$ cat src/rtl/run_trace_sequencer_if.sv
// Handshake and trace bundle between the run controller and its host.
interface run_trace_sequencer_if #(
   parameter int DATA_W = 16,
   parameter int DEPTH  = 16
) ();
   logic                       start;
   logic [DATA_W-1:0]          bus;
   logic                       core_resetn;
   logic                       running;
   logic                       done;
   logic                       timeout;
   logic [31:0]                cycle_count;
   logic                       rd_en;
   logic [DATA_W-1:0]          rd_data;
   logic                       rd_valid;
   logic [$clog2(DEPTH+1)-1:0] trace_count;
   logic                       overflow;

   modport master (
      output start, bus, rd_en,
      input  core_resetn, running, done, timeout, cycle_count,
      input  rd_data, rd_valid, trace_count, overflow
   );

   modport slave (
      input  start, bus, rd_en,
      output core_resetn, running, done, timeout, cycle_count,
      output rd_data, rd_valid, trace_count, overflow
   );
endinterface

$ cat src/rtl/run_trace_sequencer.sv
// Core run controller: pulses core reset, runs until halt word or timeout, traces bus into a FIFO.
// Read latency 1 cycle; no backpressure on the bus side, captures into a full FIFO are dropped and flagged.
module run_trace_sequencer #(
   parameter int                DATA_W       = 16,
   parameter int                DEPTH        = 16,
   parameter int                RST_CYCLES   = 2,
   parameter int                TIMEOUT      = 64,
   parameter logic [DATA_W-1:0] HALT_WORD    = 16'hFFFF,
   parameter int                HALT_HOLD    = 2,
   parameter int                CAPTURE_MODE = 1
) (
   input logic                 clock,
   input logic                 resetn,
   run_trace_sequencer_if.slave io
);
   localparam int PTR_W = $clog2(DEPTH);
   localparam int CNT_W = $clog2(DEPTH+1);
   localparam int RC_W  = $clog2(RST_CYCLES+1);
   localparam int HC_W  = $clog2(HALT_HOLD+1);
   localparam logic [CNT_W-1:0] DEPTH_C = CNT_W'(DEPTH);

   typedef enum logic [2:0] {S_IDLE, S_RST_CORE, S_RUN, S_DONE, S_TIMEOUT} state_e;

   state_e            state_q, state_d;
   logic [RC_W-1:0]   rst_cnt_q, rst_cnt_d;
   logic [31:0]       cycle_q, cycle_d;
   logic [HC_W-1:0]   halt_q, halt_d;
   logic              first_q, first_d;
   logic [DATA_W-1:0] last_q, last_d;
   logic              clear, push;

   logic [DATA_W-1:0] mem_q [DEPTH];
   logic [PTR_W-1:0]  wr_ptr_q, rd_ptr_q;
   logic [CNT_W-1:0]  count_q, count_d;
   logic [DATA_W-1:0] rd_data_q;
   logic              rd_valid_q, overflow_q;
   logic              pop, full, wr_ok, drop;

   always_comb begin
      state_d   = state_q;
      rst_cnt_d = rst_cnt_q;
      cycle_d   = cycle_q;
      halt_d    = halt_q;
      first_d   = first_q;
      last_d    = last_q;
      clear     = 1'b0;
      push      = 1'b0;
      case (state_q)
         S_IDLE, S_DONE, S_TIMEOUT: begin
            if (io.start) begin
               state_d   = S_RST_CORE;
               rst_cnt_d = '0;
               cycle_d   = '0;
               halt_d    = '0;
               first_d   = 1'b1;
               clear     = 1'b1;
            end
         end
         S_RST_CORE: begin
            if (rst_cnt_q == RC_W'(RST_CYCLES-1)) state_d = S_RUN;
            else                                   rst_cnt_d = rst_cnt_q + 1'b1;
         end
         S_RUN: begin
            cycle_d = (cycle_q == 32'hFFFF_FFFF) ? cycle_q : cycle_q + 32'd1;
            halt_d  = (io.bus == HALT_WORD) ? halt_q + 1'b1 : '0;
            push    = (CAPTURE_MODE == 0) || first_q || (io.bus != last_q);
            first_d = 1'b0;
            if (push) last_d = io.bus;
            // Halt is checked first so it wins over a coincident timeout.
            if (halt_d >= HC_W'(HALT_HOLD))  state_d = S_DONE;
            else if (cycle_d >= 32'(TIMEOUT)) state_d = S_TIMEOUT;
         end
         default: state_d = S_IDLE;
      endcase
   end

   always_comb begin
      full    = (count_q == DEPTH_C);
      pop     = io.rd_en && (count_q != '0) && !clear;
      wr_ok   = push && (!full || pop);
      drop    = push && !wr_ok;
      count_d = clear ? '0 : count_q + CNT_W'(wr_ok) - CNT_W'(pop);
   end

   always_ff @(posedge clock or posedge resetn) begin
      if (resetn) begin
         state_q    <= S_IDLE;
         rst_cnt_q  <= '0;
         cycle_q    <= '0;
         halt_q     <= '0;
         first_q    <= 1'b0;
         last_q     <= '0;
         wr_ptr_q   <= '0;
         rd_ptr_q   <= '0;
         count_q    <= '0;
         rd_data_q  <= '0;
         rd_valid_q <= 1'b0;
         overflow_q <= 1'b0;
      end else begin
         state_q    <= state_d;
         rst_cnt_q  <= rst_cnt_d;
         cycle_q    <= cycle_d;
         halt_q     <= halt_d;
         first_q    <= first_d;
         last_q     <= last_d;
         count_q    <= count_d;
         rd_valid_q <= pop;
         if (pop) rd_data_q <= mem_q[rd_ptr_q];
         if (clear) begin
            wr_ptr_q   <= '0;
            rd_ptr_q   <= '0;
            overflow_q <= 1'b0;
         end else begin
            if (wr_ok) wr_ptr_q <= wr_ptr_q + 1'b1;
            if (pop)   rd_ptr_q <= rd_ptr_q + 1'b1;
            if (drop)  overflow_q <= 1'b1;
         end
      end
   end

   // When full, push and pop hit the same slot; the read sees the old word.
   always_ff @(posedge clock) begin
      if (wr_ok) mem_q[wr_ptr_q] <= io.bus;
   end

   assign io.core_resetn = (state_q != S_RUN);
   assign io.running     = (state_q == S_RUN);
   assign io.done        = (state_q == S_DONE);
   assign io.timeout     = (state_q == S_TIMEOUT);
   assign io.cycle_count = cycle_q;
   assign io.rd_data     = rd_data_q;
   assign io.rd_valid    = rd_valid_q;
   assign io.trace_count = count_q;
   assign io.overflow    = overflow_q;
endmodule

$ cat src/flat_wrapper.sv
// flat-port wrapper written by rule: the top's interface ports become plain ports
module run_trace_sequencer_flat 
#(
   parameter int                DATA_W       = 16,
   parameter int                DEPTH        = 16,
   parameter int                RST_CYCLES   = 2,
   parameter int                TIMEOUT      = 64,
   parameter logic [DATA_W-1:0] HALT_WORD    = 16'hFFFF,
   parameter int                HALT_HOLD    = 2,
   parameter int                CAPTURE_MODE = 1
)
  (clock, resetn, io_start, io_bus, io_rd_en, io_core_resetn, io_running, io_done, io_timeout, io_cycle_count, io_rd_data, io_rd_valid, io_trace_count, io_overflow);
  run_trace_sequencer_if #(.DATA_W(DATA_W), .DEPTH(DEPTH)) io_i ();
  input logic clock;
  input logic resetn;
  input wire logic [$bits(io_i.start)-1:0] io_start;
  input wire logic [$bits(io_i.bus)-1:0] io_bus;
  input wire logic [$bits(io_i.rd_en)-1:0] io_rd_en;
  output wire logic [$bits(io_i.core_resetn)-1:0] io_core_resetn;
  output wire logic [$bits(io_i.running)-1:0] io_running;
  output wire logic [$bits(io_i.done)-1:0] io_done;
  output wire logic [$bits(io_i.timeout)-1:0] io_timeout;
  output wire logic [$bits(io_i.cycle_count)-1:0] io_cycle_count;
  output wire logic [$bits(io_i.rd_data)-1:0] io_rd_data;
  output wire logic [$bits(io_i.rd_valid)-1:0] io_rd_valid;
  output wire logic [$bits(io_i.trace_count)-1:0] io_trace_count;
  output wire logic [$bits(io_i.overflow)-1:0] io_overflow;
  assign io_i.start = io_start;
  assign io_i.bus = io_bus;
  assign io_i.rd_en = io_rd_en;
  assign io_core_resetn = io_i.core_resetn;
  assign io_running = io_i.running;
  assign io_done = io_i.done;
  assign io_timeout = io_i.timeout;
  assign io_cycle_count = io_i.cycle_count;
  assign io_rd_data = io_i.rd_data;
  assign io_rd_valid = io_i.rd_valid;
  assign io_trace_count = io_i.trace_count;
  assign io_overflow = io_i.overflow;
  run_trace_sequencer #(.DATA_W(DATA_W), .DEPTH(DEPTH), .RST_CYCLES(RST_CYCLES), .TIMEOUT(TIMEOUT), .HALT_WORD(HALT_WORD), .HALT_HOLD(HALT_HOLD), .CAPTURE_MODE(CAPTURE_MODE)) u_core (.clock(clock), .resetn(resetn), .io(io_i));
endmodule
$ cat config.mk
export PLATFORM = asap7
export DESIGN_NAME = run_trace_sequencer_flat
export DESIGN_NICKNAME = d
export VERILOG_FILES = /design/src/rtl/run_trace_sequencer_if.sv /design/src/rtl/run_trace_sequencer.sv /design/src/flat_wrapper.sv
export SDC_FILE = /design/constraint.sdc
export NUM_CORES = 1
export LEC_CHECK = 0
export ABC_AREA = 1
export ABC_CLOCK_PERIOD_IN_PS = 600
export BUFFER_PORTS_ARGS = -buffer_cell BUFx2_ASAP7_75t_R
export CORE_MARGIN = 1.5
export CORE_UTILIZATION = 40
export CORNER = TC
export DETAILED_ROUTE_END_ITERATION = 6
export GPL_TIMING_DRIVEN = 0
export PLACE_DENSITY = 0.66
export SYNTH_ARGS = -nofsm -noshare
export SYNTH_HDL_FRONTEND = slang
export SYNTH_SLANG_ARGS = --single-unit
$ cat constraint.sdc
# times in ps, capacitances in fF
create_clock -name clock -period 600 [get_ports clock]
set_input_delay 90 -clock clock [delete_from_list [all_inputs] [get_ports clock]]
set_output_delay 90 -clock clock [all_outputs]
set_load 2 [all_outputs]
== After elaboration in Yosys (flattened, before gate mapping) ==
Memory sizes are Yosys's and may differ from the RTL's. A register that Yosys moved wholly into a read port is not among the register bits.
Index checks and enable logic that the tools add are counted.

* Bits in registers: 71
* Latch bits: 0
* Memory bits (writable): 256
* Memory bits (read-only): 0
* Output and inout port bits: 59
* Logic and storage cells: 83
* Memories: 1

* Add/sub/neg operators: 7
* Multipliers: 0
* Divide/modulo/power cells: 0
* $lt $le $gt $ge: 2
* Eq/ne operators: 14
* Shift operators: 0
* Muxes and demuxes: 27
* Bitwise gates (word level): 0
* Reductions and logical operators: 21

{| class="wikitable"
|+ Memory list
! memory !! depth !! bits a word !! read ports !! clocked after memory_dff !! write ports !! line !! RTL
|-
| u_core.mem_q || 16 || 16 || 1 || 1 || 1 || run_trace_sequencer.sv:32 || <nowiki>logic [DATA_W-1:0] mem_q [DEPTH];</nowiki>
|}

{| class="wikitable"
|+ Operators by type and width
! cell !! number
|-
| 32-bit two-way mux || 2
|-
| 32-bit case mux with 2 select lines || 1
|-
| 32-bit by 1-bit adder with 32-bit output, second input constant || 1
|-
| 32-bit == test, second input constant || 1
|-
| 32-bit by 7-bit >= comparator with 1-bit output, second input constant || 1
|-
| 16-bit == test, second input constant || 1
|-
| 4-bit two-way mux || 4
|-
| 16-bit inequality test || 1
|-
| 3-bit two-way mux || 4
|-
| 2-bit nonzero test || 5
|-
| 3-bit case mux with 3 select lines || 1
|-
| 4-bit by 1-bit adder with 4-bit output, second input constant || 2
|-
| 1-bit two-way mux || 8
|-
| 2-bit case mux with 2 select lines || 2
|-
| 3-bit by 2-bit == test with 1-bit output, second input constant || 2
|-
| 2-bit two-way mux || 3
|-
| 3-bit AND reduction || 2
|-
| 5-bit by 1-bit adder with 5-bit output || 1
|-
| 5-bit == test, second input constant || 1
|-
| 5-bit two-way mux || 1
|-
| 5-bit nonzero test || 1
|-
| 5-bit by 1-bit subtractor with 5-bit output || 1
|-
| 2-bit by 1-bit adder with 2-bit output, second input constant || 2
|-
| 1-bit logical AND || 4
|-
| 14 further kinds || 19
|}

== Depth between registers and ports, before layout ==
Gate-level depths: netlist of run 1.

* Word-level depth: 11
* Mapped depth: 16
* Gate-level depth less buffers: 16

== Least setup slack after synthesis of run 1 ==
No wires, ideal clock.

* Path type: register to register
* Start point: reg u_core.state_q[1]
* End point: reg u_core.count_q[4], in the netlist u_core.io.trace_count[4]
* Library setup time: 20.9 ps
* Arrival: 425.1 ps
* Required time: 579.1 ps
* Slack: 154.0 ps
* Cell stages (with the launch flop): 17
* Path buffers: 0
* Period minus slack after synthesis: 446.0 ps
* Cell sequence: DFFASRHQNx1 -> INVx3 -> NAND2x2 -> NOR2x2 -> AO21x2 -> NAND2x2 -> AND3x1 -> INVx1 -> NAND2x1 -> INVx1 -> OAI21x1 -> FAx1 -> INVx1 -> NOR2x1 -> AO32x1 -> NAND2x1 -> AND3x1

* Cells in the longest elaborated chain, start to end: 10

{| class="wikitable"
|+ Ends and longest elaborated chain
! item !! line !! RTL
|-
| start: declaration || run_trace_sequencer.sv:24 || <nowiki>state_e state_q, state_d;</nowiki>
|-
| start signal: assignment || run_trace_sequencer.sv:100 || <nowiki>state_q <= state_d;</nowiki>
|-
| 3-bit by 2-bit == test with 1-bit output (*) || n/a ||
|-
| net io_done || flat_wrapper.sv:21 || <nowiki>output wire logic [$bits(io_i.done)-1:0] io_done;</nowiki>
|-
| 3-bit OR reduction (*) || run_trace_sequencer.sv:48 || <nowiki>case (state_q)</nowiki>
|-
| 1-bit two-way mux (*) || run_trace_sequencer.sv:48 ||
|-
| 1-bit zero test || run_trace_sequencer.sv:79 || <nowiki>pop = io.rd_en && (count_q != '0) && !clear;</nowiki>
|-
| 1-bit logical AND || run_trace_sequencer.sv:79 ||
|-
| 1-bit logical OR || run_trace_sequencer.sv:80 || <nowiki>wr_ok = push && (!full || pop);</nowiki>
|-
| 1-bit logical AND || run_trace_sequencer.sv:80 ||
|-
| 5-bit by 1-bit adder with 5-bit output || run_trace_sequencer.sv:82 || <nowiki>count_d = clear ? '0 : count_q + CNT_W'(wr_ok) - CNT_W'(pop);</nowiki>
|-
| 5-bit by 1-bit subtractor with 5-bit output || run_trace_sequencer.sv:82 ||
|-
| 5-bit two-way mux (*) || run_trace_sequencer.sv:82 ||
|-
| net u_core.count_d[4] || run_trace_sequencer.sv:34 || <nowiki>logic [CNT_W-1:0] count_q, count_d;</nowiki>
|-
| end signal: assignment || run_trace_sequencer.sv:106 || <nowiki>count_q <= count_d;</nowiki>
|-
| end: declaration || run_trace_sequencer.sv:34 ||
|}

Mark *: on every way through the listed nets, which the timed path passes. The rest lies on a longest branch.
A chain may end at the register's enable or synchronous reset.

== Final worst setup path of run 1 ==
* Start point: reg u_core.state_q[1]
* End point: reg u_core.count_q[4], in the netlist u_core.io.trace_count[4]

* Cells in the longest elaborated chain, start to end: 10

{| class="wikitable"
|+ Ends and longest elaborated chain
! item !! line
|-
| 3-bit by 2-bit == test with 1-bit output, or another cell as far along || run_trace_sequencer.sv:48
|-
| 3-bit OR reduction || run_trace_sequencer.sv:48
|-
| 1-bit two-way mux || run_trace_sequencer.sv:48
|-
| 1-bit zero test || run_trace_sequencer.sv:79
|-
| 1-bit logical AND || run_trace_sequencer.sv:79
|-
| 1-bit logical OR || run_trace_sequencer.sv:80
|-
| 1-bit logical AND || run_trace_sequencer.sv:80
|-
| 5-bit by 1-bit adder with 5-bit output || run_trace_sequencer.sv:82
|-
| 5-bit by 1-bit subtractor with 5-bit output || run_trace_sequencer.sv:82
|-
| 5-bit two-way mux (*) || run_trace_sequencer.sv:82
|-
| net u_core.count_d[4] || run_trace_sequencer.sv:34
|}

Marks and branches as above.

==> results of run 1 <==
final cells by class:
class	instances	area [sq um]	share of cell area, %
Timing Repair Buffer	65	5.35	1.63
Inverter	251	11.1	3.37
Buffer	189	18.0	5.46
Tie cell	87	3.81	1.16
Clock buffer	32	7.90	2.40
Tap cell	253	7.38	2.24
Multi-Input combinational cell	1482	167	50.9
Sequential cell	343	108	32.7
Clock inverter	6	0.656	0.199
kinds of logic (layout without fill, tap and decap cells):
logic type                 Yosys count  in the layout  synth area share (%)
and+or+nand+nor                    809            809                  30.5
AOI/OAI and AO/OA                  647            647                  23.2
buffers and inverters              440            543                  9.55
DFF                                343            343                  35.4
xor gates and xnor gates            25             25                  1.35
adders and majority gates            1              1                0.0671
other                                1             87                0.0144
where the power goes:
part / total [mW] / internal, mW / switching (mW) / leakage, nW
combinational: 1.55 / 0.619 / 0.934 / 194
sequential: 1.11 / 0.983 / 0.124 / 70.2
clock: 0.535 / 0.279 / 0.255 / 12.9
total: 3.19 / 1.88 / 1.31 / 277
synth_stat cells, drive strengths merged (2+ instances only):
master,instances,area (sq um)
AND2,28,2.45
AND3,17,1.49
AND4,2,0.204
AO21,264,23.1
AO22,10,1.31
AO221,42,6.12
AO32,2,0.233
AOI21,154,18.0
AOI211,2,0.350
AOI22,2,0.292
AOI221,18,3.67
BUF,189,18.0
DFFASRHQN,87,33.0
DFFHQN,256,74.6
INV,251,11.1
NAND2,218,19.4
NAND3,140,23.4
NOR2,357,40.6
NOR3,12,2.06
OA21,61,6.23
OA211,27,3.15
OAI21,47,5.48
OAI22,18,2.62
OR2,2,0.175
OR3,32,2.80
XNOR2,3,0.496
XOR2,22,3.60
final timing paths:
| path | startpoint | end | slack, ps | depth (start not counted) |
|---|---|---|---|---|
| max in group asynchronous | resetn | u_core.io.rd_data[1] | 495 | 3 |
| worst min register to register | u_core.mem_q[15][7] | u_core.mem_q[15][7] | 53 | 1 |
| worst min-delay path | resetn | u_core.io.cycle_count[26] | 6 | 2 |
| worst max register to register | u_core.state_q[1] | u_core.io.trace_count[4] | 83 | 16 |
| worst max-delay path | u_core.state_q[1] | u_core.io.trace_count[4] | 83 | 16 |
| min in group clock | io_bus[1] | u_core.mem_q[7][1] | 29 | 3 |
sequential cells by signal (all words and copies together) (netlist names):
signal / cells
u_core.io.rd_data: 16
u_core.io.overflow: 1
u_core.last_q: 16
u_core.io.rd_valid: 1
u_core.rd_ptr_q: 4
u_core.io.cycle_count: 32
u_core.rst_cnt_q: 2
u_core.state_q: 3
u_core.mem_q: 256
u_core.wr_ptr_q: 4
u_core.halt_q: 2
u_core.io.trace_count: 5
u_core.first_q: 1
metal layers:
metal | wire length, microns | global-route usage (%)
M2 | 3010 | 23.7
M3 | 3900 | 20.6
M4 | 719 | 1.71
M5 | 196 | 1.63
M6 | 0 | 0
M7 | 0 | 0
==> results.json, run 1 <==
{
  "outcome": "completed",
  "synthArstFlopShare_pct": 25.4,
  "routedWlPerCell_microns": 2.89,
  "portBuffers": 63,
  "finalWirelength_mm": 7.82,
  "critical_path_buf_inv_count": 4,
  "period_minus_slack_ps": 517,
  "fin_area_sq_um": 329,
  "dp_hpwl_mm": 5.95,
  "vias": 21000,
  "grt_max_degree": 42,
  "ant_nets": 0,
  "ys_seq_elements": 343,
  "slowest_stage": "DFFASRHQNx1",
  "cp-start-kind": "flop",
  "dp_cells": 2670,
  "die_x_microns": 30.6,
  "io_pins": 79,
  "drtIter0Drc": 460,
  "synthCells": 2266,
  "cts.repair.resized": 0,
  "path_class": "flop to flop",
  "cp_top_family": "simple AND/OR/NAND/NOR gates",
  "p_leak_nw": 277,
  "num_rows": 101,
  "yosysSeqAreaShare_pct": 35.4,
  "fmax_mhz": 1930,
  "clkSlewWorstSetupHoldPaths_ps": 16,
  "cp.required_ps": 673,
  "place_ws_ps": 87.1,
  "die_h_microns": 30.6,
  "final_cell_mix": "AO21x1 (263), DFFHQNx1 (256), INVx1 (248)",
  "first_pass_iters": 5,
  "drive_gt1_share_pct": 24.7,
  "cts-root-buf": "BUFx8",
  "powerDensity_nw_per_um2": 9700,
  "finalSetupViolations": 0,
  "finalNetCount": 2461,
  "hold_viol": 0,
  "cts_buffers": 21,
  "grt_pass1_vias": 18600,
  "min_period_over_period_pct": 86.2,
  "place_area_sq_um": 321,
  "crit_top_cell": "INVx1",
  "final_common_cell": "AO21x1",
  "core_area_sq_um": 751,
  "worstSetupEndpointType": "flop",
  "routabilityCongestion": 0.611,
  "clock_latency_ps": 94,
  "finalPower_mw": 3.19,
  "max_slew_margin_pct": 58.7,
  "area_delta_synth_final_pct": 8.24,
  "slew_violations": 0,
  "cts_tree": "built",
  "cp_data_arrival_time_ps": 590,
  "n_antenna_cell": 0,
  "yosysWarnings": 1,
  "rsz0062_at_grt": "false",
  "ys.flop_type": "DFFHQNx1",
  "drv_cap": 0,
  "via_per_inst": 7.75,
  "setup_tns_ps": 0,
  "min_path_type": "primary input to asynchronous set/reset pin",
  "cts_buffer_depth": 3,
  "worst_pin_slew_ps": 132,
  "fin_cells": 2708,
  "grt_first_pass_wirelength_mm": 11.4,
  "fillers": 3558,
  "h-tree-depth": 1,
  "fin_util_pct": 43.8,
  "critical_path.max_fanout": 9,
  "vdd_drop_max_uv": 3440,
  "hold_ws_ps": 6.31,
  "crit_chain": "INVx3, NAND2x2, NOR2x2, AO21x2, NAND2x2, AND3x1, INVx1, NAND2x1, INVx1, OAI21x1, FAx1, INVx1, NOR2x1, AO32x1, NAND2x1, AND3x1",
  "slowest_delay_ps": 75,
  "finalWorstSetupSlack_ps": 82.9,
  "syn_area_sq_um": 304,
  "synth_cell_type_count": 45,
  "drc": 0,
  "syn_area_per_cell_sq_um": 0.134,
  "dieArea_sq_um": 935,
  "gr-total-overflow": 0,
  "fin_skew_ps": 9.79,
  "initial_core_util_pct": 40.5,
  "cts_sinks": 343,
  "track_usage_pct": 9.82,
  "cts_setup_buffers": 0,
  "hold_buffers": 0
}
Note: power is estimated with default switching activity, not from simulation.
==> inputs of run 2 (changes only) <==
--- a/config.mk
+++ b/config.mk
@@ -9,11 +9,12 @@
 export ABC_CLOCK_PERIOD_IN_PS = 600
 export BUFFER_PORTS_ARGS = -buffer_cell BUFx2_ASAP7_75t_R
 export CORE_MARGIN = 1.5
-export CORE_UTILIZATION = 40
+export CORE_UTILIZATION = 63
 export CORNER = TC
 export DETAILED_ROUTE_END_ITERATION = 6
 export GPL_TIMING_DRIVEN = 0
-export PLACE_DENSITY = 0.66
+export PLACE_DENSITY = 0.91
+export REMOVE_ABC_BUFFERS = 1
 export SYNTH_ARGS = -nofsm -noshare
 export SYNTH_HDL_FRONTEND = slang
 export SYNTH_SLANG_ARGS = --single-unit
==> results.json, run 2 (synthesis results as in run 1) <==
{
  "die_x_microns": 25.0,
  "wl_m4_microns": 741,
  "n_antenna_cell": 0,
  "worstSetupEndpointType": "flop",
  "worst_pin_slew_ps": 302,
  "place_area_sq_um": 314,
  "min_path_type": "primary input to asynchronous set/reset pin",
  "finalWorstSetupSlack_ps": 19.3,
  "vias": 20100,
  "dp_hpwl_mm": 4.18,
  "slowest_delay_ps": 75,
  "hold_ws_ps": 9.97,
  "reg2reg_to": "u_core.io.trace_count[4]",
  "rsz0062_at_grt": "false",
  "clock_latency_ps": 96,
  "cp-start-kind": "flop",
  "slowest_stage": "DFFASRHQNx1",
  "grt_first_pass_wirelength_mm": 9.65,
  "finalWirelength_mm": 6.15,
  "clkSlewWorstSetupHoldPaths_ps": 16,
  "routedWlPerCell_microns": 2.46,
  "routabilityCongestion": 0.543,
  "wl_m3_mm": 3.27,
  "r2r_slack_ps": 19,
  "drtIter0Drc": 477,
  "min_period_over_period_pct": 96.8,
  "via_per_inst": 8.06,
  "cts_buffer_depth": 3,
  "io_pins": 79,
  "core_area_sq_um": 474,
  "drc": 0,
  "r2r_start": "u_core.state_q[1]",
  "cts_sinks": 343,
  "drive_gt1_share_pct": 21.2,
  "cts_tree": "built",
  "die_h_microns": 25.0,
  "area_delta_synth_final_pct": 6.46,
  "critical_path.max_fanout": 22,
  "finalNetCount": 2344,
  "p_leak_nw": 277,
  "vdd_drop_max_uv": 7070,
  "period_minus_slack_ps": 581,
  "largest_reg_flops": 256,
  "path_class": "flop to flop",
  "fmax_mhz": 1720,
  "grt_pass1_vias": 18500,
  "grt_max_degree": 49,
  "slew_violations": 0,
  "m2_length_mm": 2.02,
  "final_common_cell": "AO21x1",
  "portBuffers": 78,
  "cp.required_ps": 673,
  "outcome": "completed",
  "hold_viol": 0,
  "final_cell_mix": "AO21x1 (263), DFFHQNx1 (256), INVx1 (242)",
  "cp_data_arrival_time_ps": 654,
  "finalSetupViolations": 0,
  "rr_worst_depth": 16,
  "largest-register": "u_core.mem_q",
  "num_rows": 80,
  "initial_core_util_pct": 64.2,
  "first_pass_iters": 5,
  "fin_skew_ps": 12.5,
  "cts-root-buf": "BUFx8",
  "highest_layer": "M5",
  "track_usage_pct": 11.8,
  "crit_chain": "INVx3, NAND2x2, NOR2x2, AO21x2, NAND2x2, AND3x4, INVx3, NAND2x1, INVx1, OAI21x1, FAx1, INVx1, NOR2x1, AO32x1, NAND2x1, AND3x1",
  "gr-total-overflow": 0,
  "setup_tns_ps": 0,
  "finalPower_mw": 3.20,
  "place_ws_ps": -192,
  "max_slew_margin_pct": 5.48,
  "h-tree-depth": 1,
  "drv_cap": 0,
  "cts_buffers": 20,
  "ant_nets": 0,
  "powerDensity_nw_per_um2": 9880,
  "dieArea_sq_um": 624,
  "fin_area_sq_um": 324
}
-- run 2: cell types whose count changed in the layout (fill, tap and decap cells not counted), moves of 3 or more --
| cell | delta |
|---|---|
| BUFx10 | +23 |
| BUFx3 | -15 |
| INVx1 | -6 |
| BUFx4f | -10 |
| BUFx12f | -7 |
| BUFx6f | -3 |
| INVx8 | -3 |
| INVx2 | +5 |
| BUFx2 | -106 |
| BUFx4 | -13 |
| BUFx16f | +16 |
-- run 2: how the worst max path moves through the flow --
stage | start | endpoint | slack, ps | cells past startpoint
6_report | u_core.state_q[1] | u_core.io.trace_count[4] | 19 | 16
5_1_grt | u_core.state_q[1] | u_core.io.trace_count[4] | 3 | 16
4_1_cts | u_core.rd_ptr_q[0] | u_core.io.rd_data[8] | 2 | 10
3_5_place_dp | u_core.state_q[1] | u_core.io.trace_count[4] | -192 | 16
3_3_place_gp | u_core.rd_ptr_q[0] | u_core.io.rd_data[11] | -964 | 7
2_1_floorplan | u_core.rd_ptr_q[0] | u_core.io.rd_data[12] | -441 | 7
-- run 2: what timing repair did --
action | in CTS | in global routing
gates resized for setup | 3 | 3
endpoints found under the setup margin | 22 | 35
endpoints found under the hold margin | 0 | 0
pin swaps | 0 | 1
hold buffers | 0 | 0
setup buffers | 0 | 0
-- run 2: power by group --
| group | internal, mW | total, mW | switching [mW] | leakage (nW) |
|---|---|---|---|---|
| Clock | 0.309 | 0.558 | 0.250 | 14.1 |
| Sequential | 0.982 | 1.12 | 0.137 | 70.2 |
| Combinational | 0.684 | 1.52 | 0.839 | 192 |
-- run 2: cell type report --
class / instances / area, sq um
timing repair buffer: 138 / 19.4
tie: 87 / 3.81
inverter: 251 / 11.2
clock inverter: 2 / 0.758
sequential: 343 / 108
tap: 160 / 4.67
clock buffer: 34 / 8.75
fill: 1955 / 150
multi-input combinational: 1482 / 168
-- run 2: worst max-delay path, delay by kind of cell (launching register included) --
| kind | cells | cell delay, ps |
|---|---|---|
| flops | 1 | 75 |
| buf+inv | 4 | 113 |
| fa+ha+maj | 1 | 22 |
| compound gates | 3 | 90 |
| simple gates | 8 | 234 |
-- run 2: per-layer routing --
layer | GRT usage [%] | vias up
M1 | - | 7412
M7 | 0 | -
M3 | 26.5 | 1435
M6 | 0 | 0
M5 | 1.42 | 0
M4 | 1.83 | 104
M2 | 26.8 | 11200
-- run 2: per-stage QoR --
stage | std cells | util, %
6_report | 2497 | 68.4
5_1_grt | 2497 | 68.4
4_1_cts | 2497 | 68.4
3_5_place_dp | 2461 | 66.3
3_3_place_gp | 2401 | 63.4
2_1_floorplan | 2163 | -
==> inputs of run 3 (changes only) <==
--- a/config.mk
+++ b/config.mk
@@ -6,7 +6,7 @@
 export NUM_CORES = 1
 export LEC_CHECK = 0
 export ABC_AREA = 1
-export ABC_CLOCK_PERIOD_IN_PS = 600
+export ABC_CLOCK_PERIOD_IN_PS = 664
 export BUFFER_PORTS_ARGS = -buffer_cell BUFx2_ASAP7_75t_R
 export CORE_MARGIN = 1.5
 export CORE_UTILIZATION = 63
==> constraint.sdc (replaced) <==
# times in ps, capacitances in fF
create_clock -name clock -period 664 [get_ports clock]
set_input_delay 99.6 -clock clock [delete_from_list [all_inputs] [get_ports clock]]
set_output_delay 99.6 -clock clock [all_outputs]
set_load 2 [all_outputs]
==> results.json, run 3 (synthesis results as in run 1) <==
{
  "grt_max_degree": 49,
  "wl_m4_microns": 750,
  "die_h_microns": 25.0,
  "cts-root-buf": "BUFx8",
  "worst_pin_slew_ps": 310,
  "cp-start-kind": "flop",
  "r2r_slack_ps": 43,
  "n_antenna_cell": 0,
  "ant_nets": 0,
  "p_seq_share_pct": 35.0,
  "cp_data_arrival_time_ps": 689,
  "rsz0062_at_grt": "false",
  "power.clock.fraction_pct": 17.4,
  "clock_latency_ps": 96,
  "portBuffers": 78,
  "cts_tree": "built",
  "h-tree-depth": 1,
  "seqCellArea_sq_um": 108,
  "drtIter0Drc": 472,
  "finalWorstSetupSlack_ps": 42.8,
  "dp_cells": 2461,
  "fmax_mhz": 1610,
  "finalWirelength_mm": 6.16,
  "critical_path.max_fanout": 28,
  "die_x_microns": 25.0,
  "p_sw_mw": 1.11,
  "drc": 0,
  "min_path_type": "primary input to asynchronous set/reset pin",
  "finalSetupViolations": 0,
  "p_leak_nw": 276,
  "min_period_over_period_pct": 93.5,
  "fin_util_pct": 68.4,
  "drive_gt1_share_pct": 21.1,
  "vias": 20100,
  "use_m3_pct": 26.5,
  "hold_buffers": 0,
  "powerDensity_nw_per_um2": 8930,
  "cts_sinks": 343,
  "cts_buffers": 20,
  "vdd_drop_max_uv": 6360,
  "area_delta_synth_final_pct": 6.44,
  "drv_cap": 0,
  "worstSetupEndpointType": "flop",
  "largest-register": "u_core.mem_q",
  "busiest_layer": "M2",
  "final_cell_mix": "AO21x1 (263), DFFHQNx1 (256), INVx1 (244)",
  "use_m2_pct": 26.9,
  "gr-total-overflow": 0,
  "setup_tns_ps": 0,
  "outcome": "completed",
  "grt_first_pass_wirelength_mm": 9.65,
  "largest_reg_flops": 256,
  "wl_m3_mm": 3.28,
  "p_comb_share_pct": 47.6,
  "max_slew_margin_pct": 3.24,
  "use_m4_pct": 1.83,
  "startpoint": "u_core.rd_ptr_q[0]",
  "hold_ws_ps": 20.1,
  "track_usage_pct": 11.8,
  "dieArea_sq_um": 624,
  "io_pins": 79,
  "critical_path_buf_inv_count": 5,
  "grt_pass1_vias": 18500,
  "via_per_inst": 8.05,
  "slew_violations": 0,
  "fillers": 1958,
  "period_minus_slack_ps": 621,
  "place_ws_ps": -128,
  "finalNetCount": 2344,
  "initial_core_util_pct": 64.2,
  "first_pass_iters": 4,
  "cts_buffer_depth": 3,
  "m2_length_mm": 2.02,
  "slowest_stage": "DFFASRHQNx1",
  "clkSlewWorstSetupHoldPaths_ps": 19,
  "core_area_sq_um": 474,
  "hold_viol": 0,
  "num_rows": 80,
  "power.internal_mw": 1.78,
  "multi_input_area_sq_um": 168,
  "final_common_cell": "AO21x1",
  "swShare_pct": 38.3,
  "fin_cells": 2497,
  "fin_skew_ps": 12.6,
  "crit_chain": "BUFx6f, INVx2, BUFx16f, NOR2x1, BUFx10, INVx1, OA211x2, AO221x1, AO21x1, OAI21x1",
  "cp.required_ps": 732,
  "r2r_start": "u_core.rd_ptr_q[0]",
  "dp_hpwl_mm": 4.18,
  "path_class": "flop to flop",
  "routedWlPerCell_microns": 2.47,
  "routabilityCongestion": 0.543,
  "slowest_delay_ps": 114,
  "cp_top_family": "buffers and inverters"
}
-- run 3: power by group through the flow --
stage	clock network, mW	registers, mW	logic (mW)
after CTS	0.504	1.01	1.37
after detailed placement	0	1.03	1.36
after global placement	0	1.06	1.18
final	0.504	1.01	1.38
after global routing	0.521	1.02	1.43
after floorplan	0	1.03	1.01
-- run 3: timing repair --
action | in CTS | in global routing
cloned | 0 | 0
pin swaps | 0 | 0
gates resized for setup | 2 | 1
setup endpoints to repair | 5 | 1
setup buffers | 0 | 0
-- run 3: cell type report --
| class | instances | share of cell area [%] |
|---|---|---|
| multi-input cells | 1482 | 51.8 |
| flip-flops and latches | 343 | 33.2 |
| repair buffers | 138 | 6.01 |
| inverters | 251 | 3.44 |
| clock buffers | 34 | 2.70 |
| well taps | 160 | 1.44 |
| tie cells | 87 | 1.18 |
| clock inverters | 2 | 0.234 |
-- run 3: worst reg2reg max path, delay by kind of cell (launching register included) --
kind / cells / stage delay (ps)
compound gates: 4 / 146
buf+inv: 5 / 258
simple gates: 1 / 79
flops: 1 / 114
-- run 3: path summary, 6_finish.rpt --
kind	cells past startpoint	end
max	10	u_core.io.rd_data[12]
min	2	u_core.rst_cnt_q[1]
max reg2reg	10	u_core.io.rd_data[12]
min reg2reg	1	u_core.mem_q[15][12]
max in group asynchronous	4	u_core.io.rd_data[7]
min in group clock	1	u_core.mem_q[15][12]
-- run 3: metal layers --
layer,vias up,part of all wire [%]
M3,1441,53
M7,-,0
M2,11200,33
M6,0,0
M5,0,1.9
M1,7412,-
M4,109,12
-- run 3: through the flow --
| step | power, mW | area [sq um] |
|---|---|---|
| after global placement | 2.24 | 300 |
| after global routing | 2.97 | 324 |
| after floorplan | 2.04 | 290 |
| after CTS | 2.88 | 324 |
| final | 2.89 | 324 |
| after detailed placement | 2.39 | 314 |
